--- src/rtl/wb_arbiter_pkg.sv ---
// Shared definitions for the writeback arbiter: ROB tag sizing, source
// encodings and small helpers for the round-robin pointer.
package wb_arbiter_pkg;

  localparam int unsigned ROB_SIZE  = 16;
  localparam int unsigned ROB_WIDTH = $clog2(ROB_SIZE);

  localparam logic [1:0] SRC_ALU = 2'd0;
  localparam logic [1:0] SRC_BR  = 2'd1;
  localparam logic [1:0] SRC_LSB = 2'd2;

  // Priority pointer advances past the winner, wrapping 2 -> 0.
  function automatic logic [1:0] rr_next(input logic [1:0] src);
    return (src >= 2'd2) ? 2'd0 : src + 2'd1;
  endfunction

  function automatic logic [1:0] onehot_to_src(input logic [2:0] oh);
    if (oh[1]) return SRC_BR;
    if (oh[2]) return SRC_LSB;
    return SRC_ALU;
  endfunction

endpackage

--- src/rtl/rr_pick3.sv ---
// Combinational three-way round-robin picker: first set request starting at
// rr and wrapping upward; an rr of 3 behaves as 0.
module rr_pick3 (
  input  logic [2:0] req,
  input  logic [1:0] rr,
  output logic [2:0] gnt
);

  logic [2:0] req_rot;
  logic [2:0] gnt_rot;

  // Rotate so the highest-priority requester lands in bit 0.
  always_comb begin
    case (rr)
      2'd1:    req_rot = {req[0], req[2], req[1]};
      2'd2:    req_rot = {req[1], req[0], req[2]};
      default: req_rot = req;
    endcase
  end

  always_comb begin
    gnt_rot = 3'b000;
    if (req_rot[0])      gnt_rot = 3'b001;
    else if (req_rot[1]) gnt_rot = 3'b010;
    else if (req_rot[2]) gnt_rot = 3'b100;
  end

  always_comb begin
    case (rr)
      2'd1:    gnt = {gnt_rot[1], gnt_rot[0], gnt_rot[2]};
      2'd2:    gnt = {gnt_rot[0], gnt_rot[2], gnt_rot[1]};
      default: gnt = gnt_rot;
    endcase
  end

endmodule

--- src/rtl/wb_arbiter.sv ---
// Writeback arbiter: one holding slot per execution unit, round-robin onto a
// single registered common data bus.
module wb_arbiter
  import wb_arbiter_pkg::*;
(
  input  logic                 clk_in,
  input  logic                 rst_in,
  input  logic                 rdy_in,
  input  logic                 clear,
  input  logic                 alu_valid,
  output logic                 alu_ready,
  input  logic [ROB_WIDTH-1:0] alu_rob_id,
  input  logic [31:0]          alu_value,
  input  logic                 br_valid,
  output logic                 br_ready,
  input  logic [ROB_WIDTH-1:0] br_rob_id,
  input  logic [31:0]          br_value,
  input  logic                 lsb_valid,
  output logic                 lsb_ready,
  input  logic [ROB_WIDTH-1:0] lsb_rob_id,
  input  logic [31:0]          lsb_value,
  output logic                 cdb_valid,
  output logic [1:0]           cdb_src,
  output logic [ROB_WIDTH-1:0] cdb_rob_id,
  output logic [31:0]          cdb_value
);

  logic [2:0]           full_q;
  logic [ROB_WIDTH-1:0] rob_id_q [3];
  logic [31:0]          value_q  [3];
  logic [1:0]           rr_q;

  logic [2:0]           valid;
  logic [2:0]           gnt;
  logic [2:0]           ready;
  logic [2:0]           xfer;
  logic                 active;
  logic [ROB_WIDTH-1:0] in_id    [3];
  logic [31:0]          in_value [3];
  logic [1:0]           win_src;
  logic [ROB_WIDTH-1:0] win_id;
  logic [31:0]          win_value;

  assign valid       = {lsb_valid, br_valid, alu_valid};
  assign in_id[0]    = alu_rob_id;
  assign in_id[1]    = br_rob_id;
  assign in_id[2]    = lsb_rob_id;
  assign in_value[0] = alu_value;
  assign in_value[1] = br_value;
  assign in_value[2] = lsb_value;

  rr_pick3 u_pick (
    .req (full_q),
    .rr  (rr_q),
    .gnt (gnt)
  );

  // A slot may accept while draining, which gives one broadcast per cycle.
  assign active = rdy_in && !clear && !rst_in;
  assign ready  = {3{active}} & (~full_q | gnt);
  assign xfer   = valid & ready;

  assign alu_ready = ready[0];
  assign br_ready  = ready[1];
  assign lsb_ready = ready[2];

  assign win_src = onehot_to_src(gnt);

  always_comb begin
    unique case (gnt)
      3'b010: begin
        win_id    = rob_id_q[1];
        win_value = value_q[1];
      end
      3'b100: begin
        win_id    = rob_id_q[2];
        win_value = value_q[2];
      end
      default: begin
        win_id    = rob_id_q[0];
        win_value = value_q[0];
      end
    endcase
  end

  always_ff @(posedge clk_in or posedge rst_in) begin
    if (rst_in) begin
      full_q     <= '0;
      rr_q       <= '0;
      cdb_valid  <= 1'b0;
      cdb_src    <= '0;
      cdb_rob_id <= '0;
      cdb_value  <= '0;
      for (int i = 0; i < 3; i++) begin
        rob_id_q[i] <= '0;
        value_q[i]  <= '0;
      end
    end else if (rdy_in) begin
      if (clear) begin
        full_q    <= '0;
        rr_q      <= '0;
        cdb_valid <= 1'b0;
      end else begin
        for (int i = 0; i < 3; i++) begin
          if (xfer[i]) begin
            full_q[i]   <= 1'b1;
            rob_id_q[i] <= in_id[i];
            value_q[i]  <= in_value[i];
          end else if (gnt[i]) begin
            full_q[i] <= 1'b0;
          end
        end
        if (|gnt) begin
          cdb_valid  <= 1'b1;
          cdb_src    <= win_src;
          cdb_rob_id <= win_id;
          cdb_value  <= win_value;
          rr_q       <= rr_next(win_src);
        end else begin
          cdb_valid <= 1'b0;
        end
      end
    end
  end

endmodule

--- config.mk ---
export PLATFORM = ihp-sg13g2
export DESIGN_NAME = wb_arbiter
export DESIGN_NICKNAME = d
export VERILOG_FILES = /design/src/rtl/wb_arbiter_pkg.sv /design/src/rtl/rr_pick3.sv /design/src/rtl/wb_arbiter.sv
export SDC_FILE = /design/constraint.sdc
export NUM_CORES = 1
export LEC_CHECK = 0
export ABC_AREA = 1
export BUFFER_PORTS_ARGS = -buffer_cell sg13g2_buf_2
export CAP_MARGIN = 5
export CORE_UTILIZATION = 42
export CTS_BUF_LIST = sg13g2_buf_16
export DETAILED_ROUTE_END_ITERATION = 10
export GPL_TIMING_DRIVEN = 0
export PLACE_DENSITY_LB_ADDON = 0.08
export SYNTH_ARGS = -nofsm -noshare
export SYNTH_HDL_FRONTEND = slang
export SYNTH_SLANG_ARGS = --single-unit
--- constraint.sdc ---
create_clock -name clk_in -period 4.76 [get_ports clk_in]
set_input_delay 0.952 -clock clk_in [delete_from_list [all_inputs] [get_ports clk_in]]
set_output_delay 0.952 -clock clk_in [all_outputs]
set_load 0.01 [all_outputs]
--- ihp-sg13g2_excerpts/config.mk ---
# Excerpt of ihp-sg13g2/config.mk
# A value set with ?= is a default, which the design's own settings replace.
export DONT_USE_CELLS += \
sg13g2_lgcp_1 \
sg13g2_sighold \
sg13g2_slgcp_1 \
sg13g2_dfrbp_2
export IO_PLACER_V ?= Metal2
export IO_PLACER_H ?= Metal3
export CORE_MARGIN ?= 17.5
export PLACE_DENSITY ?= 0.65
export MIN_ROUTING_LAYER    ?= Metal2
export MAX_ROUTING_LAYER    ?= Metal5
--- ihp-sg13g2_excerpts/tech.lef ---
# Excerpt of ihp-sg13g2/lef/sg13g2_tech.lef
LAYER Metal1
  TYPE ROUTING ;
  DIRECTION HORIZONTAL ;
  PITCH 0.42 ;
  WIDTH 0.16 ;
END Metal1
LAYER Metal2
  TYPE ROUTING ;
  DIRECTION VERTICAL ;
  PITCH 0.48 ;
  WIDTH 0.20 ;
END Metal2
LAYER Metal3
  TYPE ROUTING ;
  DIRECTION HORIZONTAL ;
  PITCH 0.42 ;
  WIDTH 0.20 ;
END Metal3
LAYER Metal4
  TYPE ROUTING ;
  DIRECTION VERTICAL ;
  PITCH 0.48 ;
  WIDTH 0.20 ;
END Metal4
LAYER Metal5
  TYPE ROUTING ;
  DIRECTION HORIZONTAL ;
  PITCH 0.42 ;
  WIDTH 0.20 ;
END Metal5
# Excerpt of ihp-sg13g2/lef/sg13g2_stdcell.lef
SITE CoreSite
  CLASS CORE ;
  SIZE 0.48 BY 3.78 ;
END CoreSite
--- ihp-sg13g2_excerpts/setRC.tcl ---
# Excerpt of ihp-sg13g2/setRC.tcl
# Resistance in kohm and capacitance in pF, per um of wire. Final timing uses extracted values instead.
set_layer_rc -layer Metal2 -resistance 2.53519E-03 -capacitance 1.69121E-04
set_layer_rc -layer Metal3 -resistance 1.54329E-03 -capacitance 1.82832E-04
set_layer_rc -layer Metal4 -resistance 6.31424E-04 -capacitance 1.66454E-04
set_layer_rc -layer Metal5 -resistance 6.84051E-04 -capacitance 8.57431E-05
set_wire_rc -signal -resistance 2.07259E-03 -capacitance 1.73072E-04
set_wire_rc -clock -resistance 2.48603E-03 -capacitance 1.44812E-04
--- ihp-sg13g2_excerpts/cells.lib ---
/* Parts of the Liberty data used for synthesis and timing (excerpt, values as in the source).
   Cells: for some kinds of gate, the type with the most total area after synthesis of run 1. It
   also covers part of the worst setup path after synthesis of run 1. Delay tables are given for
   some arcs of that path. Other cells, attributes and tables are omitted. */
/* ihp-sg13g2/lib/sg13g2_stdcell_typ_1p20V_25C.lib */
library (sg13g2_stdcell_typ_1p20V_25C) {
  delay_model : table_lookup;
  capacitive_load_unit (1,pf);
  leakage_power_unit : "1pW";
  time_unit : "1ns";
  voltage_unit : "1V";
  nom_temperature : 25;
  nom_voltage : 1.2;
  operating_conditions (sg13g2_stdcell_typ_1p20V_25C) {
    process : 1;
    temperature : 25;
    voltage : 1.2;
  }
  lu_table_template (TIMING_DELAY_7x7ds1) {
    variable_1 : input_net_transition;
    variable_2 : total_output_net_capacitance;
  }
  cell (sg13g2_and2_1) {
    area : 9.072;
    pin (X) {
      direction : "output";
      function : "(A*B)";
      max_capacitance : 0.3;
      timing () {
        related_pin : "B";
        timing_sense : positive_unate;
        timing_type : combinational;
        cell_rise (TIMING_DELAY_7x7ds1) {
          index_1 ("0.0186, 0.0966, 0.174, 0.3294, 0.6408, 1.263, 2.5074");
          index_2 ("0.001, 0.0234, 0.039, 0.0648, 0.108, 0.18, 0.3");
          values ( \
            "0.0708644, 0.139707, 0.183297, 0.254913, 0.374553, 0.573992, 0.906072", \
            "0.101782, 0.171414, 0.21506, 0.286705, 0.406499, 0.60576, 0.938076", \
            "0.12286, 0.19369, 0.237393, 0.309169, 0.428788, 0.628273, 0.960245", \
            "0.153264, 0.226618, 0.270243, 0.341977, 0.461873, 0.661303, 0.993491", \
            "0.194895, 0.275986, 0.319144, 0.390797, 0.510158, 0.709518, 1.04161", \
            "0.249501, 0.343695, 0.388548, 0.460117, 0.57928, 0.778562, 1.11102", \
            "0.321032, 0.436225, 0.485923, 0.559083, 0.679413, 0.879465, 1.2122" \
          );
        }
      }
    }
    pin (A) {
      direction : "input";
      capacitance : 0.00254256;
      rise_capacitance : 0.00254437;
      fall_capacitance : 0.00254074;
    }
    pin (B) {
      direction : "input";
      capacitance : 0.00253612;
      rise_capacitance : 0.0025895;
      fall_capacitance : 0.00248274;
    }
  }
  cell (sg13g2_buf_1) {
    area : 7.2576;
    pin (X) {
      direction : "output";
      function : "A";
      max_capacitance : 0.3;
      timing () {
        related_pin : "A";
        timing_sense : positive_unate;
        timing_type : combinational;
        cell_rise (TIMING_DELAY_7x7ds1) {
          index_1 ("0.0186, 0.0966, 0.174, 0.3294, 0.6408, 1.263, 2.5074");
          index_2 ("0.001, 0.0234, 0.039, 0.0648, 0.108, 0.18, 0.3");
          values ( \
            "0.0497009, 0.115315, 0.158891, 0.230819, 0.350969, 0.551218, 0.884669", \
            "0.0829743, 0.149228, 0.192875, 0.26469, 0.385024, 0.585176, 0.91895", \
            "0.103788, 0.170779, 0.214343, 0.286279, 0.406452, 0.606907, 0.940268", \
            "0.132908, 0.202704, 0.246186, 0.317797, 0.437829, 0.63809, 0.971759", \
            "0.172056, 0.249008, 0.292117, 0.363637, 0.483223, 0.683356, 1.01661", \
            "0.224761, 0.315172, 0.358203, 0.429152, 0.5489, 0.747993, 1.08054", \
            "0.295565, 0.406667, 0.45348, 0.525325, 0.64542, 0.845755, 1.1786" \
          );
        }
      }
    }
    pin (A) {
      direction : "input";
      capacitance : 0.00226339;
      rise_capacitance : 0.00229273;
      fall_capacitance : 0.00223405;
    }
  }
  cell (sg13g2_dfrbpq_1) {
    area : 48.9888;
    cell_leakage_power : 510.516;
    pin (Q) {
      direction : "output";
      function : "IQ";
      max_capacitance : 0.3;
    }
    pin (CLK) {
      direction : "input";
      capacitance : 0.00276968;
      rise_capacitance : 0.00296935;
      fall_capacitance : 0.00253673;
    }
    pin (D) {
      direction : "input";
      capacitance : 0.00141962;
      rise_capacitance : 0.00140953;
      fall_capacitance : 0.00142972;
    }
    pin (RESET_B) {
      direction : "input";
      capacitance : 0.00508666;
      rise_capacitance : 0.00509659;
      fall_capacitance : 0.00507838;
    }
    ff (IQ,IQN) {
      clear : "RESET_B'";
      clocked_on : "CLK";
      next_state : "D";
    }
  }
  cell (sg13g2_inv_1) {
    area : 5.4432;
    pin (Y) {
      direction : "output";
      function : "!(A)";
      max_capacitance : 0.3;
      timing () {
        related_pin : "A";
        timing_sense : negative_unate;
        timing_type : combinational;
        cell_fall (TIMING_DELAY_7x7ds1) {
          index_1 ("0.0186, 0.0966, 0.174, 0.3294, 0.6408, 1.263, 2.5074");
          index_2 ("0.001, 0.0234, 0.039, 0.0648, 0.108, 0.18, 0.3");
          values ( \
            "0.0198838, 0.0721482, 0.106608, 0.163526, 0.258838, 0.417664, 0.68239", \
            "0.0396842, 0.11785, 0.155482, 0.21366, 0.309006, 0.467732, 0.732414", \
            "0.0504068, 0.151895, 0.196172, 0.259858, 0.357974, 0.517016, 0.781368", \
            "0.0639681, 0.20284, 0.259958, 0.33725, 0.447722, 0.613551, 0.87889", \
            "0.0825663, 0.278092, 0.355484, 0.457674, 0.59548, 0.788178, 1.07181", \
            "0.10692, 0.382434, 0.493138, 0.633677, 0.820791, 1.06594, 1.40599", \
            "0.138582, 0.518518, 0.678865, 0.883179, 1.1421, 1.4823, 1.92415" \
          );
        }
      }
    }
    pin (A) {
      direction : "input";
      capacitance : 0.00286745;
      rise_capacitance : 0.0029192;
      fall_capacitance : 0.00281571;
    }
  }
  cell (sg13g2_nand2_1) {
    area : 7.2576;
    cell_leakage_power : 81.2456;
    pin (Y) {
      direction : "output";
      function : "!(A*B)";
      max_capacitance : 0.3;
    }
    pin (A) {
      direction : "input";
      capacitance : 0.00288593;
      rise_capacitance : 0.00292764;
      fall_capacitance : 0.00284422;
    }
    pin (B) {
      direction : "input";
      capacitance : 0.00297812;
      rise_capacitance : 0.00309603;
      fall_capacitance : 0.0028602;
    }
  }
  cell (sg13g2_nor2b_1) {
    area : 9.072;
    cell_leakage_power : 130.258;
    pin (Y) {
      direction : "output";
      function : "!(A+!B_N)";
      max_capacitance : 0.3;
    }
    pin (A) {
      direction : "input";
      capacitance : 0.00292348;
      rise_capacitance : 0.00299738;
      fall_capacitance : 0.00284958;
    }
    pin (B_N) {
      direction : "input";
      capacitance : 0.00226593;
      rise_capacitance : 0.00229613;
      fall_capacitance : 0.00223574;
    }
  }
}
; Use of the excerpt's cells after synthesis of run 1
[synth_cells_by_type]
columns = cell, count, total_area_um2
row1 = dfrbpq_1, 152, 7446.3
row2 = nand2_1, 339, 2460.3
row3 = nor2b_1, 73, 662.3
row4 = inv_1, 46, 250.4
row5 = buf_1, 27, 196.0
row6 = and2_1, 3, 27.2
row7 = other types (16), 271, 2794.2
row8 = total, 911, 13836.6

; Slew, load and delay along the worst setup path after synthesis of run 1
; OpenSTA, ideal clock, no wires.
[synth_path_start]
kind = input to output
input_arrival_ns = 0.9520
[synth_path_arcs]
columns = cell, arc, edges, input_slew_ns, output_load_pF, arc_delay_ns
row1 = inv_1, A -> Y, rise -> fall, 0.0000, 0.0171, 0.0482
row2 = nor3_1, C -> Y, fall -> rise, 0.0535, 0.0023, 0.0778
row3 = buf_1, A -> X, rise -> rise, 0.0741, 0.0162, 0.1182
row4 = buf_1, A -> X, rise -> rise, 0.0760, 0.0271, 0.1505
row5 = buf_1, A -> X, rise -> rise, 0.1187, 0.0296, 0.1728
row6 = and2_1, B -> X, rise -> rise, 0.1292, 0.0100, 0.1388
[synth_path_end]
arrival_time_ns = 1.6584
required_time_ns = 3.8080
path_slack_ns = 2.1496

==> summary.txt, run 1 <==
Die
  • Row count: 47
  • Die Width: ~220 µm
  • Die area: between 40000 and 50000 µm²
  • Chip height: between 200 and 250 µm
  • I/O pins: about 160
  • Core region area: about 32000 µm²
  • Well Taps: 0
  • Starting density of the core: between 40% and 50%

STA
  • Setup TNS: 0 ns
  • Period utilization: approximately 71%
  • Max-fanout violation count: 1
  • Clock Skew: roughly 0.017 ns
  • Final setup viols: 0
  • Total count of hold-check failures in the final report: 0
  • Fmax: about 290 MHz
  • Tmin final: approximately 3.4 ns
  • Slew HR: between 70% and 80%
  • Actual slew at the worst max-slew pin: 0.614 ns
  • RSZ-0062 raised after global routing: false
  • Slew Limit Fails: 0

Worst setup path
  • Maximum fanout along the worst path: 8
  • Critical path capture point type: output port
  • Slowest CP cell: buf_1
  • CP Cell Sequence: buf_2 > inv_1 > nor3_1 > buf_1 > buf_1 > buf_1 > buf_1 > buf_1 > and2_1 > buf_2
  • Arrival @ worst endpoint: 2.45 ns
  • CP Class: input port to output port
  • CP startpoint kind: input port
  • CP top delay family: buffers and inverters
  • Most numerous cell on the critical path: buf_1
  • Largest stage delay, worst path: 0.22 ns
  • CP required: 3.81 ns
  • Buf/Inv on CP: 8

Clocking
  • Total setup buffers inserted after CTS: 0
  • H-tree Lvls: 5
  • CTS Buf Count: 49
  • Worst skew pair latency: approximately 0.29 ns
  • Cts hold-fix bufs: 0
  • Longest Clk Path Bufs: 3
  • Clock tree root buffer cell: buf_16
  • # clock sinks: around 150
  • Worst-path clk slew: approximately 0.02 ns
  • Cells resized by post-CTS repair: 0
  • TritonCTS clock tree: built

Routing
  • Vias per cell: 5.76
  • Top sig layer: Metal5
  • Total number of vias: around 7000
  • DR WL Metal3: between 15000 and 20000 µm
  • DR DRC count: 0
  • Detailed Routing Iterations Pass 1: 5
  • Metal2 WL: between 15000 and 20000 µm
  • Iter 0 DRT Violations: 346
  • Routed wl Metal4: about 800 µm
  • Post-detailed-route count of antenna-violating nets: 0
  • Final wirelength: around 37000 µm
  • DR WL/cell: about 30 µm

Global routing
  • Largest net degree at the start of global routing: 17
  • First-pass GRT wire length: ~55000 µm
  • Grt ovf: 0
  • Antenna violations before repair: 0
  • Vias in the first global route: around 7400
  • Gr usage total: 10.5%

Logic synthesis
  • Largest area contributor in the netlist: dfrbpq_1
  • Syn Inst Count: approximately 900
  • Top post-synthesis cells by area: dfrbpq_1 (54%), nand2_1 (18%), nand4_1 (5.7%)
  • Average size of a mapped cell: 15.2 µm²
  • Post-synth cell types: 22
  • Total nets after synthesis: approximately 1000
  • Share of the synthesized area in the top cell type: a little over half
  • Yosys reg bits: between 150 and 200
  • Mapped Area: 13800 µm²
  • Yosys warns: 1
  • Post-synthesis sequential area ratio: about 54%

Power
  • Lkg Pwr: 996 nW
  • VDD IR max: between 10000 and 15000 µV
  • Power density cells: 341 nW/µm²
  • Total power draw: 6.19 mW

Flow run
  • Max_cap viols: 0

Status
  • Violated checks: fanout limit
  • Outcome: finished with violations

Final layout
  • Nets@finish: about 1300
  • Share of cells above drive strength 1: between 20% and 30%
  • Synth-to-layout area growth: 31.2%
  • Design Area, Final: approximately 18000 µm²
  • # diodes: 0
  • Fillers: between 1500 and 2000
  • Final Non-Filler Cells: roughly 1200
  • Final design utilization: roughly 56%
  • Commonest non-fill, non-tap cell in the layout: nand2_1
  • Most frequent cells in the layout: nand2_1 (339), buf_2 (163), dfrbpq_1 (152)

Place
  • Placer congestion estimate: 0.526
  • Placed Area: roughly 16000 µm²
  • Placed cells: approximately 1200
  • Final HPWL from detailed placement: a little under 30000 µm
  • I/O Buffers: about 150

Worst hold path
  • Hold Path Class: register to register
[cell type report]
type | count | area, µm² | area share [%]
Buffer | 69 | 820 | 4.52
Inverter | 46 | 250 | 1.38
Clock buffer | 49 | 2220 | 12.2
Clock inverter | 8 | 43.5 | 0.240
Sequential cell | 152 | 7450 | 41.0
Timing Repair Buffer | 245 | 2060 | 11.3
Multi-Input combinational cell | 644 | 5320 | 29.3
[worst register-to-register path: cells and delay by family, from the launching register on]
family / cells / stage delay [ns]
AND/OR/NAND/NOR: 12 / 0.94
buffers and inverters: 5 / 0.87
flip-flops: 1 / 0.24
[flip-flops by register name (all words and copies together) (netlist names)]
signal	cells
cdb_valid	1
cdb_value	32
cdb_rob_id	4
rr_q	2
value_q	96
cdb_src	2
full_q	3
rob_id_q	12
[per-layer routing]
| metal | GRT usage, % | up-vias |
|---|---|---|
| Metal4 | 0.0280 | 5 |
| Metal5 | 0 | - |
| Metal2 | 25.1 | 3206 |
| Metal1 | - | 3654 |
| Metal3 | 17.6 | 118 |
[where the power goes]
| group | switching, mW | internal [mW] |
|---|---|---|
| registers | 0.148 | 2.43 |
| logic | 0.915 | 0.671 |
| clock network | 0.538 | 1.49 |
| total | 1.60 | 4.59 |
[stage by stage]
stage	setup slack (ns)	hold WS, ns
6_report	1.36	0.280
5_1_grt	1.24	0.288
4_1_cts	1.37	0.282
3_5_place_dp	1.38	0.275
3_3_place_gp	-0.151	0.272
2_1_floorplan	1.01	0.263
[path summary, 6_finish.rpt]
| kind | start | endpoint | slack, ns | cells past startpoint |
|---|---|---|---|---|
| setup / recovery | rdy_in | alu_ready | 1.36 | 10 |
| hold / removal | value_q[24] | value_q[24] | 0.28 | 2 |
| setup reg to reg | rr_q[0] | cdb_value[29] | 2.60 | 17 |
| hold reg to reg | value_q[24] | value_q[24] | 0.28 | 2 |
| max in group asynchronous | rst_in | cdb_value[0] | 2.93 | 6 |
| min in group asynchronous | rst_in | value_q[46] | 1.08 | 3 |
[logic make-up (layout without fill, tap and decap cells)]
group	count (synthesis)	in the layout	share of synthesized area, %
AOI/OAI and AO/OA	45	45	2.98
xor gates and xnor gates	1	1	0.105
buffers and inverters	115	417	7.74
DFF	152	152	53.8
and+or+nand+nor	598	598	35.4
[synthesized netlist by cell type]
cell      count
dfrbpq_1    152
buf_1        27
inv_1        46
buf_8         7
a21o_1        1
nand4_1      73
xor2_1        1
nand2b_1      1
buf_2         9
a21oi_1       2
nor3_1        3
nand3_1      50
nor3_2        2
buf_4        26
nand2_1     339
o21ai_1      42
nor2_1       45
nor2_2        5
nand2_2       3
nor2b_2       1
nor2b_1      73
and2_1        3
Power figures use the tool's default switching activity.
==> run 2, diff against run 1 <==
--- a/config.mk
+++ b/config.mk
@@ -5,7 +5,7 @@
 export SDC_FILE = /design/constraint.sdc
 export NUM_CORES = 1
 export LEC_CHECK = 0
-export ABC_AREA = 1
+export ABC_AREA = 0
 export BUFFER_PORTS_ARGS = -buffer_cell sg13g2_buf_2
 export CAP_MARGIN = 5
 export CORE_UTILIZATION = 42
==> constraint.sdc (replaced) <==
create_clock -name clk_in -period 3.4 [get_ports clk_in]
set_input_delay 0.68 -clock clk_in [delete_from_list [all_inputs] [get_ports clk_in]]
set_output_delay 0.68 -clock clk_in [all_outputs]
set_load 0.01 [all_outputs]
==> summary.txt, run 2 <==
Place
  • Placer congestion estimate: 0.545 (was 0.526)
  • Placed Area: 14700 µm² (was 15900 µm²)
  • Final HPWL from detailed placement: 23000 µm (was 29200 µm)
  • I/O Buffers: 155 (was 154)

Routing
  • Final wirelength: 29800 µm (was 37000 µm)
  • Post-detailed-route count of antenna-violating nets: 0 (unchanged)
  • DR DRC count: 0 (unchanged)
  • DR WL/cell: 35.3 µm (was 30.5 µm)
  • Total number of vias: 5294 (was 6983)
  • Vias per cell: 6.27 (was 5.76)
  • Iter 0 DRT Violations: 219 (was 346)
  • Detailed Routing Iterations Pass 1: 4 (was 5)

Worst setup path
  • Critical path capture point type: register (was output port)
  • CP required: 3.57 ns (was 3.81 ns)
  • CP startpoint kind: input port (unchanged)
  • R2R Path Start: full_q[2] (was rr_q[0])
  • Arrival @ worst endpoint: 2.70 ns (was 2.45 ns)
  • Cells on worst reg2reg path: 11 (was 17)
  • R2R setup slack: 1.28 ns (was 2.60 ns)
  • CP Class: input port to register (was input port to output port)
  • Maximum fanout along the worst path: 8 (unchanged)
  • Worst r2r dst: value_q[75] (was cdb_value[29])

Global routing
  • Gr usage total: 9.02% (was 10.5%)
  • Vias in the first global route: 5803 (was 7370)
  • First-pass GRT wire length: 44300 µm (was 54800 µm)
  • Grt ovf: 0 (unchanged)
  • Antenna violations before repair: 0 (unchanged)
  • Largest net degree at the start of global routing: 17 (unchanged)

Logic synthesis
  • Syn Inst Count: 562 (was 911)
  • Post-synthesis sequential area ratio: 58.4% (was 53.8%)
  • Simple-gate share of the synthesized area: 5.49% (was 35.4%)
  • Top post-synthesis cells by area: dfrbpq_1 (58%), mux2_1 (15%), a22oi_1 (4.3%) (was dfrbpq_1 (54%), nand2_1 (18%), nand4_1 (5.7%))
  • Total nets after synthesis: 677 (was 1026)
  • Share of the synthesized area in the top cell type: 58.4% (was 53.8%)
  • Main combinational cell family by area after synthesis: multiplexers (was simple AND/OR/NAND/NOR gates)
  • Post-synth top cells: dfrbpq_1 (152), mux2_1 (102), a22oi_1 (50) (was nand2_1 (339), dfrbpq_1 (152), nand4_1 (73), nor2b_1 (73), nand3_1 (50))
  • Largest area contributor in the netlist: dfrbpq_1 (unchanged)
  • Mapped Area: 12800 µm² (was 13800 µm²)
  • Post-synthesis compound-gate area fraction: 11.5% (was 2.98%)
  • Average size of a mapped cell: 22.7 µm² (was 15.2 µm²)
  • Post-synth cell types: 28 (was 22)
  • XOR/XNOR Fraction of Synth Area: 0% (was 0.105%)
  • Most numerous cell in the Yosys netlist: dfrbpq_1 (was nand2_1)
  • Mux contribution to synthesized area: 15.5% (was 0%)
  • Yosys warns: 1 (unchanged)
  • Ys flop type: dfrbpq_1 (unchanged)
  • Yosys reg bits: 152 (unchanged)

Die
  • Well Taps: 0 (unchanged)
  • Chip height: 209 µm (was 217 µm)
  • Die area: 43800 µm² (was 46900 µm²)
  • Starting density of the core: 43.1% (was 43.0%)
  • Die Width: 209 µm (was 217 µm)
  • Core region area: 29600 µm² (was 32100 µm²)
  • I/O pins: 157 (unchanged)
  • Row count: 45 (was 47)

Final layout
  • Most flops, register: value_q (unchanged)
  • Multi-input gate area: 4140 µm² (was 5320 µm²)
  • Fillers: 1531 (was 1819)
  • Design Area, Final: 16900 µm² (was 18200 µm²)
  • Commonest non-fill, non-tap cell in the layout: buf_2 (was nand2_1)
  • # diodes: 0 (unchanged)
  • Reg area: 7450 µm² (unchanged)
  • Nets@finish: 954 (was 1322)
  • Share of cells above drive strength 1: 29.9% (was 21.1%)
  • Synth-to-layout area growth: 32.9% (was 31.2%)
  • Most frequent cells in the layout: buf_2 (163), dfrbpq_1 (152), mux2_1 (102) (was nand2_1 (339), buf_2 (163), dfrbpq_1 (152))
  • Biggest regs: value_q x96, cdb_value x32, rob_id_q x12 (unchanged)
  • Largest register FFs: 96 (unchanged)

STA
  • Period utilization: between 70% and 80%
  • Fmax: 394 MHz
  • RSZ-0062 raised after global routing: false (unchanged)
  • Slew Limit Fails: 0 (unchanged)
  • Final setup viols: 0 (unchanged)
  • Tmin final: between 2 and 3 ns
  • Clock Skew: 0.00365 ns (was 0.0166 ns)
  • Final Hold Slack: 0.286 ns (was 0.280 ns)
  • Slew HR: 79.7% (was 75.5%)
  • Total count of hold-check failures in the final report: 0 (unchanged)
  • Max-fanout violation count: 1 (unchanged)
  • Actual slew at the worst max-slew pin: 0.508 ns (was 0.614 ns)

Power
  • Total power draw: 6.67 mW (was 6.19 mW)
  • VDD IR max: 7720 µV (was 14700 µV)
  • Lkg Pwr: 945 nW (was 996 nW)
  • Power density cells: 394 nW/µm² (was 341 nW/µm²)

Flow run
  • Max_cap viols: 0 (unchanged)

Worst hold path
  • Hold Crit Start: value_q[16] (was value_q[24])
  • Hold Path Class: register to register (unchanged)
  • Hold Path Sink: cdb_value[16] (was value_q[24])
  • Hold path cells: 2 (unchanged)

Clocking
  • TritonCTS clock tree: built (unchanged)
  • H-tree Lvls: 5 (unchanged)
  • Clock tree root buffer cell: buf_16 (unchanged)
  • Cells resized by post-CTS repair: 0 (unchanged)
  • Worst-path clk slew: 0.02 ns (about the same)
  • # clock sinks: 152 (unchanged)
  • Cts hold-fix bufs: 0 (unchanged)
  • Longest Clk Path Bufs: 3 (unchanged)
  • Worst skew pair latency: 0.29 ns (about the same)
  • Total setup buffers inserted after CTS: 0 (unchanged)
  • CTS Buf Count: 49 (unchanged)

Status
  • Outcome: finished with violations (unchanged)
  • Violated checks: fanout limit (unchanged)
run 2: cell types whose count changed after synthesis, moves of 6 or more:
cell,delta
nand4_1,-73
buf_16,+10
nand3_1,-50
nor2b_1,-44
a221oi_1,+28
mux2_1,+102
mux2_2,+6
buf_4,-21
nand2_1,-305
buf_1,-17
o21ai_1,-7
a21oi_1,+12
nor2_1,-43
a22oi_1,+50
run 2: power breakdown:
part / internal, mW / total, mW / switching [mW]
combinational: 0.380 / 0.690 / 0.309
sequential: 2.98 / 3.15 / 0.164
clock: 2.09 / 2.83 / 0.738
total: 5.46 / 6.67 / 1.21
run 2: worst max path at each step:
stage	startpoint	endpoint	slack, ns	depth (start not counted)
3_5_place_dp	rst_in	value_q[75]	0.54	12
3_3_place_gp	rst_in	lsb_ready	-0.07	5
5_1_grt	rst_in	value_q[47]	0.73	12
4_1_cts	rst_in	value_q[75]	0.85	12
6_report	rst_in	value_q[75]	0.86	12
2_1_floorplan	rst_in	br_ready	0.56	3
run 2: worst max-delay path, stage by stage:
cell	delay (ns)
buf_2	0.06
inv_2	0.04
buf_1	0.15
buf_1	0.26
nand2_2	0.13
a21oi_2	0.10
and2_2	0.15
buf_16	0.08
buf_1	0.39
buf_16	0.19
buf_1	0.24
mux2_1	0.22
run 2: cells by family after synthesis:
| kind of cell | count (synthesis) |
|---|---|
| flip-flops | 152 |
| AO/OA/AOI/OAI | 132 |
| multiplexers | 108 |
| buffers and inverters | 88 |
| AND/OR/NAND/NOR | 82 |
run 2: final cells by class:
cell class / instances / area share [%]
clock inverters: 8 / 0.257
inverters: 44 / 1.42
clock buffers: 49 / 13.1
multi-input cells: 322 / 24.4
flip-flops and latches: 152 / 44.0
plain buffers: 44 / 5.49
repair buffers: 226 / 11.3
run 2: through the flow:
step           setup slack [ns]  util [%]  cells  TNS, ns
4_1_cts                   0.850      57.3    845        0
3_5_place_dp              0.538      49.7    788        0
2_1_floorplan             0.558         -    562        0
6_report                  0.863      57.3    845        0
3_3_place_gp            -0.0670      47.9    717   -0.167
5_1_grt                   0.729      57.3    845        0
run 2: layer usage:
layer	GRT usage, %	routed length, µm	vias up
Metal1	-	-	2693
Metal2	21.4	15200	2528
Metal3	15.2	14100	73
Metal4	0	541	0
Metal5	0	0	-
==> run 3, diff against run 2 <==
--- a/config.mk
+++ b/config.mk
@@ -5,7 +5,7 @@
 export SDC_FILE = /design/constraint.sdc
 export NUM_CORES = 1
 export LEC_CHECK = 0
-export ABC_AREA = 0
+export ABC_AREA = 1
 export BUFFER_PORTS_ARGS = -buffer_cell sg13g2_buf_2
 export CAP_MARGIN = 5
 export CORE_UTILIZATION = 42
==> constraint.sdc (replaced) <==
create_clock -name clk_in -period 2.3 [get_ports clk_in]
set_input_delay 0.46 -clock clk_in [delete_from_list [all_inputs] [get_ports clk_in]]
set_output_delay 0.46 -clock clk_in [all_outputs]
set_load 0.01 [all_outputs]
==> summary.txt, run 3 (synthesized netlist as in run 1, its figures left out) <==
STA
  • Tmin final: roughly 2.2 ns
  • Worst Setup Slack, final: 0.0677 ns (was 0.863 ns)
  • Slew Limit Fails: 0 (unchanged)
  • Max-fanout violation count: 1 (unchanged)
  • Period utilization: just under 100%
  • Slew HR: 80.4% (was 79.7%)
  • Final setup viols: 0 (unchanged)
  • Clock Skew: 0.00564 ns (was 0.00365 ns)
  • Actual slew at the worst max-slew pin: 0.490 ns (was 0.508 ns)
  • Total count of hold-check failures in the final report: 0 (unchanged)
  • Fmax: about 450 MHz

Worst setup path
  • CP startpoint kind: register (was input port)
  • Largest stage delay, worst path: 0.17 ns (was 0.39 ns)
  • CP required: 1.84 ns (was 3.57 ns)
  • Critical path capture point type: output port (was register)
  • Maximum fanout along the worst path: 8 (unchanged)
  • Slowest CP cell: buf_1 (unchanged)
  • CP Class: register to output port (was input port to register)
  • Arrival @ worst endpoint: 1.77 ns (was 2.70 ns)
  • R2R setup slack: 0.11 ns (was 1.28 ns)
  • CP Cell Sequence: buf_1 > nand3_1 > nand2_1 > nor2_2 > nand3_1 > nand2_1 > nor2_2 > nand2_2 > buf_8 > buf_4 > buf_8 > and2_1 > buf_2 (was buf_2 > inv_2 > buf_1 > buf_1 > nand2_2 > a21oi_2 > and2_2 > buf_16 > buf_1 > buf_16 > buf_1 > mux2_1)

Place
  • Placer congestion estimate: 0.530 (was 0.545)
  • Final HPWL from detailed placement: 29600 µm (was 23000 µm)
  • Worst slack, placed: -0.180 ns (was 0.538 ns)
  • I/O Buffers: 154 (was 155)
  • Placed cells: 1157 (was 788)

Clocking
  • Worst-path clk slew: 0.02 ns (about the same)
  • H-tree Lvls: 5 (unchanged)
  • TritonCTS clock tree: built (unchanged)
  • Longest Clk Path Bufs: 3 (unchanged)
  • # clock sinks: 152 (unchanged)
  • Cts hold-fix bufs: 0 (unchanged)
  • CTS Buf Count: 49 (unchanged)
  • Clock tree root buffer cell: buf_16 (unchanged)
  • Worst skew pair latency: 0.29 ns (about the same)

Final layout
  • Most flops, register: value_q (unchanged)
  • Share of cells above drive strength 1: 22.0% (was 29.9%)
  • Nets@finish: 1330 (was 954)
  • Final Non-Filler Cells: 1221 (was 845)
  • # diodes: 0 (unchanged)
  • Biggest regs: value_q x96, cdb_value x32, rob_id_q x12 (unchanged)
  • Synth-to-layout area growth: 32.0% (was 32.9%)
  • Most frequent cells in the layout: nand2_1 (338), buf_2 (169), dfrbpq_1 (151) (was buf_2 (163), dfrbpq_1 (152), mux2_1 (102))
  • Largest register FFs: 96 (unchanged)
  • Commonest non-fill, non-tap cell in the layout: nand2_1 (was buf_2)

Power
  • Seq pwr share: 41.3% (was 47.2%)
  • Combinational Power Share: 26.2% (was 10.3%)
  • Lkg Pwr: 985 nW (was 945 nW)
  • Clock power share: 32.5% (was 42.4%)
  • VDD IR max: 12100 µV (was 7720 µV)
  • Power density cells: 706 nW/µm² (was 394 nW/µm²)
  • Sw Share: 26.0% (was 18.2%)
  • Switching pwr: 3.36 mW (was 1.21 mW)
  • P_int: 9.55 mW (was 5.46 mW)

Global routing
  • Gr usage total: 10.5% (was 9.02%)
  • First-pass GRT wire length: 54800 µm (was 44300 µm)
  • Largest net degree at the start of global routing: 17 (unchanged)
  • Grt ovf: 0 (unchanged)
  • Vias in the first global route: 7436 (was 5803)
  • Antenna violations before repair: 0 (unchanged)

Die
  • Well Taps: 0 (unchanged)
  • I/O pins: 157 (unchanged)
  • Row count: 47 (was 45)
  • Die Width: 217 µm (was 209 µm)
  • Starting density of the core: 43.0% (was 43.1%)
  • Core region area: 32100 µm² (was 29600 µm²)
  • Die area: 46900 µm² (was 43800 µm²)
  • Chip height: 217 µm (was 209 µm)

Routing
  • Iter 0 DRT Violations: 413 (was 219)
  • Total number of vias: 7027 (was 5294)
  • DR DRC count: 0 (unchanged)
  • Final wirelength: 37300 µm (was 29800 µm)
  • Vias per cell: 5.76 (was 6.27)
  • DR WL/cell: 30.5 µm (was 35.3 µm)
  • Detailed Routing Iterations Pass 1: 4 (unchanged)
  • Post-detailed-route count of antenna-violating nets: 0 (unchanged)

Worst hold path
  • Hold Path Class: register to register (unchanged)

Status
  • Outcome: finished with violations (unchanged)
  • Violated checks: fanout limit (unchanged)

Flow run
  • Max_cap viols: 0 (unchanged)
[run 3: cell types whose count changed in the layout (fill, tap and decap cells not counted), moves of 10 or more]
cell      before  now
buf_16        59   49
nand3_1        0   50
nand2_1       34  338
mux2_1       102    0
a221oi_1      28    0
a21oi_1       14    2
nand4_1        0   73
buf_1         81  117
nor2b_1       29   73
nor2_1         2   45
buf_4          5   28
a22oi_1       50    0
[run 3: final timing paths]
path | cells past startpoint | to | from
min in group asynchronous | 3 | value_q[8] | rst_in
hold / removal | 2 | value_q[55] | value_q[55]
hold reg to reg | 2 | value_q[55] | value_q[55]
setup reg to reg | 17 | cdb_rob_id[0] | full_q[1]
max in group asynchronous | 5 | value_q[26] | rst_in
setup / recovery | 13 | br_ready | full_q[1]
[run 3: cell type report]
| type | instances | area [µm²] |
|---|---|---|
| Clock buffer | 49 | 2220 |
| Timing Repair Buffer | 254 | 2180 |
| Sequential cell | 152 | 7450 |
| Inverter | 46 | 254 |
| Fill cell | 1839 | 13900 |
| Multi-Input combinational cell | 644 | 5320 |
| Buffer | 68 | 800 |
| Clock inverter | 8 | 43.5 |
[run 3: critical path: cells and delay by family, from the launching register on]
| kind | cells | cell delay, ns |
|---|---|---|
| DFF | 1 | 0.16 |
| buffers and inverters | 5 | 0.54 |
| and+or+nand+nor | 8 | 0.78 |
[run 3: metal layers]
metal / GRT usage (%) / vias up / routed length (µm)
Metal5: 0 / - / 3
Metal4: 0.280 / 2 / 1440
Metal3: 17.8 / 171 / 17600
Metal1: - / 3661 / -
Metal2: 24.7 / 3193 / 18200
[run 3: timing repair]
item,4_1_cts,5_1_grt
resized for setup,11,8
setup buffers,4,4
pin swaps,4,4
setup endpoints to repair,3,13
[run 3: stage by stage]
| stage | area, µm² | TNS, ns | power [mW] | utilization, % | hold WS [ns] |
|---|---|---|---|---|---|
| after floorplan | 13800 | 0 | 7.36 | - | 0.263 |
| after CTS | 18200 | 0 | 12.9 | 56.7 | 0.282 |
| final | 18300 | 0 | 12.9 | 56.8 | 0.280 |
| after global placement | 15200 | -47.76 | 8.43 | 47.4 | 0.272 |
| after detailed placement | 15900 | -0.332 | 8.66 | 49.5 | 0.275 |
| after global routing | 18300 | -0.0832 | 13.5 | 56.8 | 0.293 |
[run 3: power by group through the flow]
| stage | clock network (mW) | logic (mW) | registers [mW] |
|---|---|---|---|
| 2_1_floorplan | 0 | 2.03 | 5.33 |
| 3_3_place_gp | 0 | 3.07 | 5.36 |
| 3_5_place_dp | 0 | 3.31 | 5.35 |
| 4_1_cts | 4.21 | 3.37 | 5.34 |
| 5_1_grt | 4.36 | 3.76 | 5.41 |
| 6_report | 4.19 | 3.38 | 5.34 |
